--- src/rtl/mem_port_arbiter_if.sv ---
// rtl/mem_port_arbiter_if.sv - pipeline and memory signal bundle for the shared memory port arbiter
interface mem_port_arbiter_if #(
  parameter int ADDR_W = 32,
  parameter int DATA_W = 32
);
  localparam int BE_W = DATA_W / 8;

  logic              if_req;
  logic [ADDR_W-1:0] if_addr;
  logic [DATA_W-1:0] if_rdata;
  logic              if_ready;
  logic              stall_if;

  logic              dm_req;
  logic              dm_we;
  logic [ADDR_W-1:0] dm_addr;
  logic [DATA_W-1:0] dm_wdata;
  logic [BE_W-1:0]   dm_be;
  logic [DATA_W-1:0] dm_rdata;
  logic              dm_ready;
  logic              stall_mem;

  logic              mem_en;
  logic              mem_we;
  logic [ADDR_W-1:0] mem_addr;
  logic [DATA_W-1:0] mem_wdata;
  logic [BE_W-1:0]   mem_be;
  logic [DATA_W-1:0] mem_rdata;

  modport slave (
    input  if_req, if_addr, dm_req, dm_we, dm_addr, dm_wdata, dm_be, mem_rdata,
    output if_rdata, if_ready, stall_if, dm_rdata, dm_ready, stall_mem,
           mem_en, mem_we, mem_addr, mem_wdata, mem_be
  );

  modport master (
    output if_req, if_addr, dm_req, dm_we, dm_addr, dm_wdata, dm_be, mem_rdata,
    input  if_rdata, if_ready, stall_if, dm_rdata, dm_ready, stall_mem,
           mem_en, mem_we, mem_addr, mem_wdata, mem_be
  );
endinterface

--- src/rtl/mem_port_arbiter.sv ---
// rtl/mem_port_arbiter.sv - shares one fixed-latency single-port memory between fetch and data ports
module mem_port_arbiter #(
  parameter int ADDR_W  = 32,
  parameter int DATA_W  = 32,
  parameter int MEM_LAT = 2
) (
  input logic               clk,
  input logic               reset,
  mem_port_arbiter_if.slave bus
);
  typedef enum logic [1:0] {IDLE, ISSUE, WAIT, RESP} state_t;

  localparam logic [3:0] LAT = 4'(MEM_LAT);

  state_t     state, state_nxt;
  logic [3:0] cnt;
  logic       last_dm;
  logic       gnt_dm;
  logic       grant_if, grant_dm;

  // On a conflict the port that did not go last wins; last_dm resets to fetch so data wins first.
  always_comb begin
    grant_if = 1'b0;
    grant_dm = 1'b0;
    if (state == IDLE) begin
      if (bus.if_req && bus.dm_req) begin
        grant_dm = ~last_dm;
        grant_if = last_dm;
      end else begin
        grant_if = bus.if_req;
        grant_dm = bus.dm_req;
      end
    end
  end

  always_comb begin
    state_nxt = state;
    case (state)
      IDLE:    if (grant_if || grant_dm) state_nxt = ISSUE;
      ISSUE:   state_nxt = WAIT;
      WAIT:    if (cnt == 4'd1) state_nxt = RESP;
      RESP:    state_nxt = IDLE;
      default: state_nxt = IDLE;
    endcase
  end

  always_ff @(posedge clk or negedge reset) begin
    if (!reset) state <= IDLE;
    else        state <= state_nxt;
  end

  // Memory strobe and operands are registered at grant so mem_en is high exactly in ISSUE.
  always_ff @(posedge clk or negedge reset) begin
    if (!reset) begin
      cnt           <= '0;
      last_dm       <= 1'b0;
      gnt_dm        <= 1'b0;
      bus.mem_en    <= 1'b0;
      bus.mem_we    <= 1'b0;
      bus.mem_addr  <= '0;
      bus.mem_wdata <= '0;
      bus.mem_be    <= '0;
      bus.if_rdata  <= '0;
      bus.dm_rdata  <= '0;
      bus.if_ready  <= 1'b0;
      bus.dm_ready  <= 1'b0;
    end else begin
      case (state)
        IDLE: begin
          if (grant_if || grant_dm) begin
            gnt_dm        <= grant_dm;
            bus.mem_en    <= 1'b1;
            bus.mem_we    <= grant_dm && bus.dm_we;
            bus.mem_addr  <= (grant_dm ? bus.dm_addr : bus.if_addr) & ~ADDR_W'(3);
            bus.mem_wdata <= grant_dm ? bus.dm_wdata : DATA_W'(0);
            bus.mem_be    <= (grant_dm && bus.dm_we) ? bus.dm_be : '1;
          end
        end
        ISSUE: begin
          bus.mem_en <= 1'b0;
          cnt        <= LAT;
        end
        WAIT: begin
          cnt <= cnt - 4'd1;
          if (cnt == 4'd1) begin
            if (!bus.mem_we) begin
              if (gnt_dm) bus.dm_rdata <= bus.mem_rdata;
              else        bus.if_rdata <= bus.mem_rdata;
            end
            if (gnt_dm) bus.dm_ready <= 1'b1;
            else        bus.if_ready <= 1'b1;
          end
        end
        RESP: begin
          bus.if_ready <= 1'b0;
          bus.dm_ready <= 1'b0;
          last_dm      <= gnt_dm;
        end
        default: ;
      endcase
    end
  end

  assign bus.stall_if  = bus.if_req & ~bus.if_ready;
  assign bus.stall_mem = bus.dm_req & ~bus.dm_ready;
endmodule
--- src/flat_wrapper.sv ---
// flat-port wrapper written by rule: the top's interface ports become plain ports
module mem_port_arbiter_flat 
#(
  parameter int ADDR_W  = 32,
  parameter int DATA_W  = 32,
  parameter int MEM_LAT = 2
)
  (clk, reset, bus_if_req, bus_if_addr, bus_dm_req, bus_dm_we, bus_dm_addr, bus_dm_wdata, bus_dm_be, bus_mem_rdata, bus_if_rdata, bus_if_ready, bus_stall_if, bus_dm_rdata, bus_dm_ready, bus_stall_mem, bus_mem_en, bus_mem_we, bus_mem_addr, bus_mem_wdata, bus_mem_be);
  mem_port_arbiter_if #(.ADDR_W(ADDR_W), .DATA_W(DATA_W)) bus_i ();
  input logic clk;
  input logic reset;
  input wire logic [$bits(bus_i.if_req)-1:0] bus_if_req;
  input wire logic [$bits(bus_i.if_addr)-1:0] bus_if_addr;
  input wire logic [$bits(bus_i.dm_req)-1:0] bus_dm_req;
  input wire logic [$bits(bus_i.dm_we)-1:0] bus_dm_we;
  input wire logic [$bits(bus_i.dm_addr)-1:0] bus_dm_addr;
  input wire logic [$bits(bus_i.dm_wdata)-1:0] bus_dm_wdata;
  input wire logic [$bits(bus_i.dm_be)-1:0] bus_dm_be;
  input wire logic [$bits(bus_i.mem_rdata)-1:0] bus_mem_rdata;
  output wire logic [$bits(bus_i.if_rdata)-1:0] bus_if_rdata;
  output wire logic [$bits(bus_i.if_ready)-1:0] bus_if_ready;
  output wire logic [$bits(bus_i.stall_if)-1:0] bus_stall_if;
  output wire logic [$bits(bus_i.dm_rdata)-1:0] bus_dm_rdata;
  output wire logic [$bits(bus_i.dm_ready)-1:0] bus_dm_ready;
  output wire logic [$bits(bus_i.stall_mem)-1:0] bus_stall_mem;
  output wire logic [$bits(bus_i.mem_en)-1:0] bus_mem_en;
  output wire logic [$bits(bus_i.mem_we)-1:0] bus_mem_we;
  output wire logic [$bits(bus_i.mem_addr)-1:0] bus_mem_addr;
  output wire logic [$bits(bus_i.mem_wdata)-1:0] bus_mem_wdata;
  output wire logic [$bits(bus_i.mem_be)-1:0] bus_mem_be;
  assign bus_i.if_req = bus_if_req;
  assign bus_i.if_addr = bus_if_addr;
  assign bus_i.dm_req = bus_dm_req;
  assign bus_i.dm_we = bus_dm_we;
  assign bus_i.dm_addr = bus_dm_addr;
  assign bus_i.dm_wdata = bus_dm_wdata;
  assign bus_i.dm_be = bus_dm_be;
  assign bus_i.mem_rdata = bus_mem_rdata;
  assign bus_if_rdata = bus_i.if_rdata;
  assign bus_if_ready = bus_i.if_ready;
  assign bus_stall_if = bus_i.stall_if;
  assign bus_dm_rdata = bus_i.dm_rdata;
  assign bus_dm_ready = bus_i.dm_ready;
  assign bus_stall_mem = bus_i.stall_mem;
  assign bus_mem_en = bus_i.mem_en;
  assign bus_mem_we = bus_i.mem_we;
  assign bus_mem_addr = bus_i.mem_addr;
  assign bus_mem_wdata = bus_i.mem_wdata;
  assign bus_mem_be = bus_i.mem_be;
  mem_port_arbiter #(.ADDR_W(ADDR_W), .DATA_W(DATA_W), .MEM_LAT(MEM_LAT)) u_core (.clk(clk), .reset(reset), .bus(bus_i));
endmodule
--- config.mk ---
export PLATFORM = asap7
export DESIGN_NAME = mem_port_arbiter_flat
export DESIGN_NICKNAME = d
export VERILOG_FILES = /design/src/rtl/mem_port_arbiter_if.sv /design/src/rtl/mem_port_arbiter.sv /design/src/flat_wrapper.sv
export SDC_FILE = /design/constraint.sdc
export NUM_CORES = 1
export LEC_CHECK = 0
export BUFFER_PORTS_ARGS = -buffer_cell BUFx4_ASAP7_75t_R
export CAP_MARGIN = 10
export CORE_ASPECT_RATIO = 0.9
export CORE_MARGIN = 1
export CORE_UTILIZATION = 45
export CORNER = BC
export CTS_CLUSTER_DIAMETER = 30
export DETAILED_ROUTE_END_ITERATION = 10
export PLACE_DENSITY = 0.74
export SYNTH_ARGS = -nofsm -noshare
export SYNTH_HDL_FRONTEND = slang
export SYNTH_SLANG_ARGS = --single-unit
--- constraint.sdc ---
# times in ps, capacitances in fF
create_clock -name clk -period 299 [get_ports clk]
set_input_delay 44.85 -clock clk [delete_from_list [all_inputs] [get_ports clk]]
set_output_delay 44.85 -clock clk [all_outputs]
set_load 0.5 [all_outputs]
==> impl_metrics.yaml, run 1 <==
hold_path:
  min_delay_path_depth: 2
  hp-class: "primary input to flip-flop"
  worstHoldStart: "bus_mem_rdata[5]"
run_status:
  outcome: "finished clean"
synthesis:
  yosys_register_bits: 142
  synth.avg_cell_area_sq_um: 0.151
  ys_warn_count: 1
  synth_area_sq_um: 96.7
  yosys.cell_types.count: 36
  synthCells: 642
  ys_seq_area_frac: 0.557
worst_setup_path:
  required_ps: 346
  crit_path_end_kind: "flip-flop"
  startpoint_type: "flip-flop"
  reg2reg_setup_slack_ps: 52
  worst-path-max-fanout: 66
  reg2reg_from: "u_core.cnt[0]"
  rr_endpoint: "u_core.bus.dm_rdata[16]"
  critPathCapture: "u_core.bus.dm_rdata[16]"
  cp-startpoint: "u_core.cnt[0]"
  ff2ff_path_depth: 5
  path_class: "flip-flop to flip-flop"
  worstPathArrival_ps: 294
flow_run:
  maxCapViolCount: 0
sta:
  period_needed_ps: 247
  hold_viol_final: 0
  rsz0062_at_grt: "false"
  setup-violations-final: 0
  worst_pin_slew_ps: 189
  drv_slew: 0
  final.setup.worst_slack_ps: 51.9
  max_slew_margin: 0.409
  fin_crit_sh: 0.826
  fin_tns_setup_ps: 0
  max_freq_ghz: 4.05
  finClkSkew_ps: 3.55
cts:
  cts_resized: 0
  postCtsSetupRepairBufs: 0
  numClockSinks: 142
  cts_root_buf: "BUFx4"
  clk_pin_slew_ps: 13
  tritoncts: "built"
  worstSkewPairLatency_ps: 61
  htreeDepth: 4
  hold_buffers: 33
  clockBufferDepth: 2
  cts_made_buffers: 17
detailed_routing:
  drc_errors: 0
  postRouteWirelength_um: 2470
  m2_length_um: 863
  vias: 7857
  firstDrtPassIters: 4
  ant_nets: 0
  dr_wl_m4_um: 348
  wire_per_inst_um: 2.08
  post_drt_via_cell_ratio: 6.64
  wl_m3_um: 1070
  drt-initial-drc-count: 207
finish:
  layout-area-overhead-vs-synth_pct: 43.3
  drive_gt1_frac: 0.409
  n_antenna_cell: 0
  final_nets: 1205
  nFillCells: 1079
floorplanning:
  die_height_um: 15.9
  die-area_sq_um: 278
  chipWidth_um: 17.5
  rows: 51
  io_pins: 275
  initial_core_util: 0.456
  core_sq_um: 212
global_routing:
  track_usage: 0.108
  use_m3: 0.185
  use_m4: 0.0535
  grt_max_degree: 76
  grt-busiest-layer: "M2"
  grt_pass1_wl_um: 3780
  grt_pass1_vias: 7263
  gr-total-overflow: 0
  grt_use_m2: 0.246
placed_design:
  pre_cts_slack_ps: 63.4
  portBuffers: 268
  gp_congestion: 0.555
  dp.final_hpwl_um: 1740
power_and_ir_drop:
  power_density_nw_per_um2: 25700
  irDropWorstVdd_mv: 9.78
  p_leak_nw: 68.2
-- through the flow --
stage	power [mW]	hold WS [ps]	util	cells	cell area (sq um)
floorplan	2.21	27.9	-	784	103
global placement	2.82	45.5	0.611	1117	130
detailed placement	2.83	47.3	0.611	1117	130
CTS	3.58	2.04	0.653	1182	138
global route	3.68	0.342	0.654	1183	139
finish	3.56	3.44	0.654	1183	139
-- cell type report --
class                           count  area, sq um  area share
Inverter                          151         6.66      0.0481
Sequential cell                   142         53.8       0.389
Timing Repair Buffer              319         31.7       0.229
Tie cell                          144         6.30      0.0455
Clock inverter                     13         2.67      0.0193
Clock buffer                       19         3.83      0.0277
Multi-Input combinational cell    293         30.6       0.221
Tap cell                          102         2.97      0.0215
-- worst min-delay path by stage --
stage,to,slack (ps)
6_report,u_core.bus.dm_rdata[5],3
5_1_grt,u_core.bus.dm_rdata[5],0.3
4_1_cts,u_core.bus.dm_rdata[5],2
3_5_place_dp,u_core.cnt[0],47
3_3_place_gp,u_core.cnt[0],46
2_1_floorplan,u_core.bus.dm_rdata[0],28
-- layer usage --
layer	up-vias	part of all wire
M1	2862	-
M2	4181	0.35
M3	644	0.43
M4	168	0.14
M5	2	0.075
M6	0	0
M7	-	0
-- power breakdown --
group / internal, mW / total (mW) / switching, mW
sequential: 1.09 / 1.20 / 0.112
clock: 0.396 / 0.736 / 0.340
combinational: 0.923 / 1.63 / 0.706
total: 2.41 / 3.56 / 1.16
-- worst max-delay path, stage by stage (launching register included) --
cell         delay [ps]
DFFASRHQNx1          55
INVx1                20
AND5x2               25
BUFx6f               28
NAND2x2              56
AO21x2               29
-- cells in the mapped netlist (all sizes together) --
cell / instances / area (sq um)
AND2: 6 / 0.525
AND3: 33 / 2.89
AND4: 32 / 3.30
AND5: 2 / 0.408
AO21: 68 / 6.50
AO22: 33 / 4.33
AO32: 6 / 0.700
AOI21: 2 / 0.233
BUF: 54 / 5.53
DFFASRHQN: 142 / 53.8
INV: 151 / 6.66
NAND2: 3 / 0.379
NAND3: 2 / 0.452
NOR2: 3 / 0.262
OA21: 5 / 0.510
OA211: 31 / 3.62
OA22: 1 / 0.146
OAI21: 1 / 0.117
OR2: 1 / 0.0875
OR3: 32 / 2.81
OR4: 30 / 3.06
OR5: 1 / 0.117
TIEHI: 1 / 0.0437
TIELO: 1 / 0.0437
XOR2: 1 / 0.160
-- flip-flops by register name, summed over array words and instances, names as in the netlist --
register and cells:
u_core.gnt_dm 1, u_core.bus.mem_addr 30, u_core.cnt 4, u_core.last_dm 1, u_core.bus.if_rdata 32, u_core.bus.mem_be 4, u_core.bus.mem_we 1, u_core.bus.mem_wdata 32
u_core.bus.if_ready 1, u_core.bus.mem_en 1, u_core.state 2, u_core.bus.dm_rdata 32, u_core.bus.dm_ready 1
-- cell families (layout without fill, tap and decap cells) --
logic type	count (synthesis)	in the layout	share of synthesized area
AND/OR/NAND/NOR	145	145	0.148
flip-flops	142	142	0.557
other	2	144	0.000905
XOR/XNOR	1	1	0.00166
AO/OA/AOI/OAI	147	147	0.167
buffers and inverters	205	502	0.126
-- cell usage in the layout, fill, tap and decap left out, types with 2 or more instances in the layout --
| cell | Yosys | layout |
|---|---|---|
| AND2x2 | 6 | 6 |
| AND3x1 | 33 | 33 |
| AND4x1 | 30 | 30 |
| AND4x2 | 2 | 2 |
| AO21x1 | 30 | 30 |
| AO21x2 | 38 | 38 |
| AO22x1 | 33 | 33 |
| AO32x1 | 6 | 6 |
| AOI21x1 | 2 | 2 |
| BUFx10 | 0 | 16 |
| BUFx12 | 0 | 2 |
| BUFx2 | 31 | 34 |
| BUFx3 | 7 | 11 |
| BUFx4 | 0 | 269 |
| BUFx6f | 12 | 6 |
| CKINVDCx5p33 | 0 | 3 |
| CKINVDCx6p67 | 0 | 3 |
| DFFASRHQNx1 | 142 | 142 |
| INVx1 | 150 | 150 |
| INVx4 | 0 | 2 |
| INVx5 | 1 | 5 |
| NAND2x2 | 2 | 2 |
| NOR2x1 | 3 | 3 |
| OA211x2 | 31 | 31 |
| OA21x2 | 5 | 5 |
| OR3x1 | 31 | 31 |
| OR4x1 | 30 | 30 |
| TIEHIx1 | 1 | 142 |
| TIELOx1 | 1 | 2 |
Power figures use the tool's default switching activity.
==> run 2, diff against run 1 <==
- ABC_AREA: unset -> 1
- PLACE_DENSITY: 0.74 -> 0.72
- clock period: 299 -> 250 ps (I/O delays scaled with it)
==> impl_metrics.yaml, run 2 <==
synthesis:
  yosys_register_bits: 142
  synth_top_area_cell: "DFFASRHQNx1"
  synthCells: 733
  ys.flop_type: "DFFASRHQNx1"
  synthTopCellsByArea: "DFFASRHQNx1, NAND2x2, NAND2x1, OAI21x1, INVx1"
  synth.top_cell.area_share: 0.482
  synth_commonest_cells: "INVx1, DFFASRHQNx1, NAND2x2, NAND2x1, OAI21x1"
  synth.avg_cell_area_sq_um: 0.152
  ys_warn_count: 1
  ys_seq_area_frac: 0.482
  yosys.cell_types.count: 24
  synth.most_common_cell: "INVx1"
  synth_area_sq_um: 112
  synthArstFlopShare: 1.00
sta:
  setup-violations-final: 0
  rsz0062_at_grt: "false"
  max_freq_ghz: 4.36
  finClkSkew_ps: 3.71
  max_slew_margin: 0.467
  hold_viol_final: 0
  fin_crit_sh: 0.917
  fin_tns_setup_ps: 0
  drv_slew: 0
  period_needed_ps: 229
  worst_pin_slew_ps: 170
  timing.hold.ws_ps: 3.56
finish:
  drive_gt1_frac: 0.460
  layout-area-overhead-vs-synth_pct: 44.9
  final_common_cell: "BUFx4"
  design_area_sq_um: 162
  final_nets: 1420
  top_regs: "u_core.bus.dm_rdata x32, u_core.bus.if_rdata x32, u_core.bus.mem_wdata x32"
  n_antenna_cell: 0
  mostFrequentLayoutCells: "BUFx4, INVx1, DFFASRHQNx1, TIEHIx1, BUFx2"
  fin_cells: 1406
  final_core_util: 0.658
flow_run:
  maxCapViolCount: 0
cts:
  numClockSinks: 142
  cts_made_buffers: 17
  clk_pin_slew_ps: 14
  clockBufferDepth: 2
  cts_root_buf: "BUFx4"
  worstSkewPairLatency_ps: 62
  htreeDepth: 4
  tritoncts: "built"
detailed_routing:
  drc_errors: 0
  drt-initial-drc-count: 95
  firstDrtPassIters: 4
  post_drt_via_cell_ratio: 5.81
  wire_per_inst_um: 1.77
  postRouteWirelength_um: 2490
  vias: 8165
  ant_nets: 0
worst_setup_path:
  crit_path_end_kind: "flip-flop"
  rr_endpoint: "u_core.bus.mem_addr[10]"
  startpoint_type: "flip-flop"
  reg2reg_from: "u_core.state[1]"
  required_ps: 296
  reg2reg_setup_slack_ps: 21
  path_class: "flip-flop to flip-flop"
  ff2ff_path_depth: 6
  worst-path-max-fanout: 36
  worstPathArrival_ps: 275
floorplanning:
  chipWidth_um: 18.6
  rows: 55
  initial_core_util: 0.454
  die_height_um: 16.9
  die-area_sq_um: 315
  io_pins: 275
  core_sq_um: 246
run_status:
  outcome: "finished clean"
placed_design:
  gp_congestion: 0.550
  dp.final_hpwl_um: 1860
  dpl_cell_area_sq_um: 147
  portBuffers: 268
  placedCellCount: 1240
global_routing:
  grt_max_degree: 66
  grt_pass1_wl_um: 3930
  grt_pass1_vias: 8007
  gr-total-overflow: 0
  track_usage: 0.0981
hold_path:
  hp-class: "primary input to flip-flop"
  min_delay_path_depth: 3
  hold_end: "u_core.bus.mem_wdata[29]"
  worstHoldStart: "bus_dm_wdata[29]"
power_and_ir_drop:
  power_density_nw_per_um2: 31400
  irDropWorstVdd_mv: 12.3
  p_leak_nw: 89.6
-- run 2: repair_timing --
action,in CTS,in global routing
hold buffers,129,5
endpoints found under the hold margin,131,5
resized for setup,0,0
setup buffers,0,0
-- run 2: where the power goes --
part / switching (mW) / total (mW) / internal (mW)
clock: 0.368 / 0.861 / 0.493
combinational: 1.27 / 2.66 / 1.39
sequential: 0.149 / 1.57 / 1.42
total: 1.79 / 5.09 / 3.30
-- run 2: critical path, stage by stage, from the launching register on --
cell,delay (ps)
DFFASRHQNx1,68
NAND2x1,19
NOR2x2,13
BUFx3,56
OAI21x1,20
OAI21x1,11
BUFx2,14
-- run 2: kinds of logic (layout without fill, tap and decap cells) --
family,count (synthesis),after routing,share of synthesized area
flip-flops,142,142,0.482
buffers and inverters,186,607,0.0993
AND/OR/NAND/NOR,291,291,0.299
AO/OA/AOI/OAI,112,112,0.119
other,2,144,0.000783
-- run 2: cell type report --
type                       instances  area, sq um
tap                              110         3.21
fill                            1224         84.3
clock inverter                    10         1.31
sequential                       142         53.8
inverter                         152         6.78
timing repair buffer             423         39.5
multi-input combinational        403         46.7
clock buffer                      22         4.21
tie                              144         6.30
-- run 2: worst max-delay path by stage --
stage	from	to	slack [ps]	cells past startpoint
floorplan	u_core.state[0]	u_core.bus.if_rdata[10]	68	6
global placement	u_core.state[1]	u_core.bus.if_rdata[22]	36	8
detailed placement	u_core.state[1]	u_core.bus.if_rdata[26]	33	8
CTS	u_core.state[1]	u_core.bus.mem_addr[18]	25	6
global route	u_core.state[1]	u_core.bus.mem_addr[8]	17	6
finish	u_core.state[1]	u_core.bus.mem_addr[10]	21	6
-- run 2: metal layers --
metal / share of wire / global-route usage / routed length [um]
M5: 0.057 / 0.0327 / 142
M3: 0.47 / 0.191 / 1160
M2: 0.34 / 0.208 / 855
M4: 0.13 / 0.0540 / 332
M7: 0 / 0 / 0
M6: 0 / 0 / 0
-- run 2: per-stage QoR --
step	setup WS, ps	power, mW
floorplan	68.5	3.17
global placement	35.5	4.07
detailed placement	32.9	4.08
CTS	25.4	5.11
global route	16.8	5.27
finish	20.8	5.09
==> run 3, diff against run 2 <==
==> constraint.sdc (replaced) <==
# times in ps, capacitances in fF
create_clock -name clk -period 250 [get_ports clk]
set_input_delay 50 -clock clk [delete_from_list [all_inputs] [get_ports clk]]
set_output_delay 50 -clock clk [all_outputs]
set_load 0.5 [all_outputs]
==> impl_metrics.yaml, run 3 (synthesized netlist as in run 2, its figures left out) <==
global_routing:
  grt_max_degree: 66
  track_usage: 0.0950
  grt_pass1_wl_um: 3750
  grt_pass1_vias: 7155
  gr-total-overflow: 0
floorplanning:
  io_pins: 275
  die-area_sq_um: 315
  core_sq_um: 246
  rows: 55
  chipWidth_um: 18.6
  die_height_um: 16.9
  initial_core_util: 0.454
finish:
  final_nets: 1289
  drive_gt1_frac: 0.399
  layout-area-overhead-vs-synth_pct: 36.3
  final_common_cell: "BUFx4"
  mostFrequentLayoutCells: "BUFx4, INVx1, DFFASRHQNx1, TIEHIx1, NAND2x2"
  n_antenna_cell: 0
  fin_cells: 1275
  nFillCells: 1304
  top_regs: "u_core.bus.dm_rdata x32, u_core.bus.if_rdata x32, u_core.bus.mem_wdata x32"
cts:
  clockBufferDepth: 2
  clk_pin_slew_ps: 13
  numClockSinks: 142
  cts_resized: 0
  postCtsSetupRepairBufs: 0
  tritoncts: "built"
  worstSkewPairLatency_ps: 62
  hold_buffers: 0
  cts_made_buffers: 17
  cts_root_buf: "BUFx4"
  htreeDepth: 4
flow_run:
  maxCapViolCount: 0
worst_setup_path:
  startpoint_type: "flip-flop"
  cp-startpoint: "u_core.state[1]"
  max_stage_delay_ps: 67
  required_ps: 297
  crit_path_end_kind: "flip-flop"
  critPathTopFamily: "simple AND/OR/NAND/NOR gates"
  crit_top_cell: "NAND2x2"
  reg2reg_from: "u_core.state[1]"
  path_class: "flip-flop to flip-flop"
  crit_slowest_cell: "DFFASRHQNx1"
  crit_buf_inv: 2
  worst-path-max-fanout: 14
  crit_chain: "INVx5 > NAND2x2 > NOR2x2 > NAND2x2 > BUFx6f > NAND2x1 > NAND2x2"
  worstPathArrival_ps: 274
hold_path:
  hp-class: "primary input to flip-flop"
  worstHoldStart: "bus_dm_wdata[10]"
placed_design:
  gp_congestion: 0.560
  pre_cts_slack_ps: 29.1
  portBuffers: 268
  placedCellCount: 1242
  dp.final_hpwl_um: 1880
sta:
  final.setup.worst_slack_ps: 23.1
  fin_crit_sh: 0.907
  drv_slew: 0
  max_freq_ghz: 4.41
  rsz0062_at_grt: "false"
  finClkSkew_ps: 3.89
  period_needed_ps: 227
  hold_viol_final: 0
  fin_tns_setup_ps: 0
  setup-violations-final: 0
  max_slew_margin: 0.544
  worst_pin_slew_ps: 146
detailed_routing:
  firstDrtPassIters: 4
  drt-initial-drc-count: 120
  vias: 7557
  drc_errors: 0
  postRouteWirelength_um: 2400
  wire_per_inst_um: 1.88
  ant_nets: 0
  post_drt_via_cell_ratio: 5.93
run_status:
  outcome: "finished clean"
power_and_ir_drop:
  p_leak_nw: 84.3
  power_density_nw_per_um2: 32300
  irDropWorstVdd_mv: 13.7
==> run 3: cell count changes in the layout (fill, tap and decap cells not counted) <==
cell	change
BUFx2	-133
BUFx6f	+2
CKINVDCx5p33	-1
INVx3	-2
INVx4	+2
INVx5	+1
==> run 3: through the flow <==
stage	utilization	hold WS, ps	instance area [sq um]	total power [mW]
2_1_floorplan	-	33.1	118	3.17
3_3_place_gp	0.597	43.2	147	4.07
3_5_place_dp	0.597	44.2	147	4.09
4_1_cts	0.618	1.86	152	4.95
5_1_grt	0.619	0.516	152	5.09
6_report	0.619	4.16	152	4.91
==> run 3: worst register-to-register path, stage delays in order (launching register included) <==
cell and delay (ps):
DFFASRHQNx1 67, INVx5 14, NAND2x2 20, NOR2x2 21
NAND2x2 30, BUFx6f 26, NAND2x1 22, NAND2x2 11
==> run 3: worst paths after layout <==
kind | endpoint | slack (ps) | cells past startpoint
worst max-delay path | u_core.bus.dm_rdata[10] | 23 | 7
worst min-delay path | u_core.bus.mem_wdata[10] | 4 | 2
worst max register to register | u_core.bus.dm_rdata[10] | 23 | 7
worst min register to register | u_core.bus.if_ready | 45 | 1
max in group asynchronous | u_core.bus.if_rdata[18] | 144 | 3
min in group asynchronous | u_core.bus.dm_rdata[5] | 12 | 2
==> run 3: area by class of cell <==
| cell class | instances | area (sq um) | share of cell area |
|---|---|---|---|
| inverters | 152 | 6.78 | 0.0445 |
| clock buffers | 22 | 4.21 | 0.0277 |
| flip-flops and latches | 142 | 53.8 | 0.353 |
| tie cells | 144 | 6.30 | 0.0414 |
| multi-input cells | 403 | 46.7 | 0.307 |
| well taps | 110 | 3.21 | 0.0211 |
| repair buffers | 292 | 30.1 | 0.198 |
| clock inverters | 10 | 1.12 | 0.00737 |
==> run 3: layer usage <==
metal / part of all wire / up-vias / global-route usage / routed length [um]
M2: 0.34 / 3974 / 0.204 / 817
M3: 0.45 / 528 / 0.171 / 1070
M4: 0.13 / 190 / 0.0551 / 324
M6: 0 / 0 / 0 / 0
M1: - / 2865 / - / -
M7: 0 / - / 0 / 0
M5: 0.078 / 0 / 0.0446 / 187
==> run 3: where the power goes <==
group | switching (mW) | internal (mW)
logic | 1.22 | 1.26
registers | 0.150 | 1.42
clock network | 0.370 | 0.493
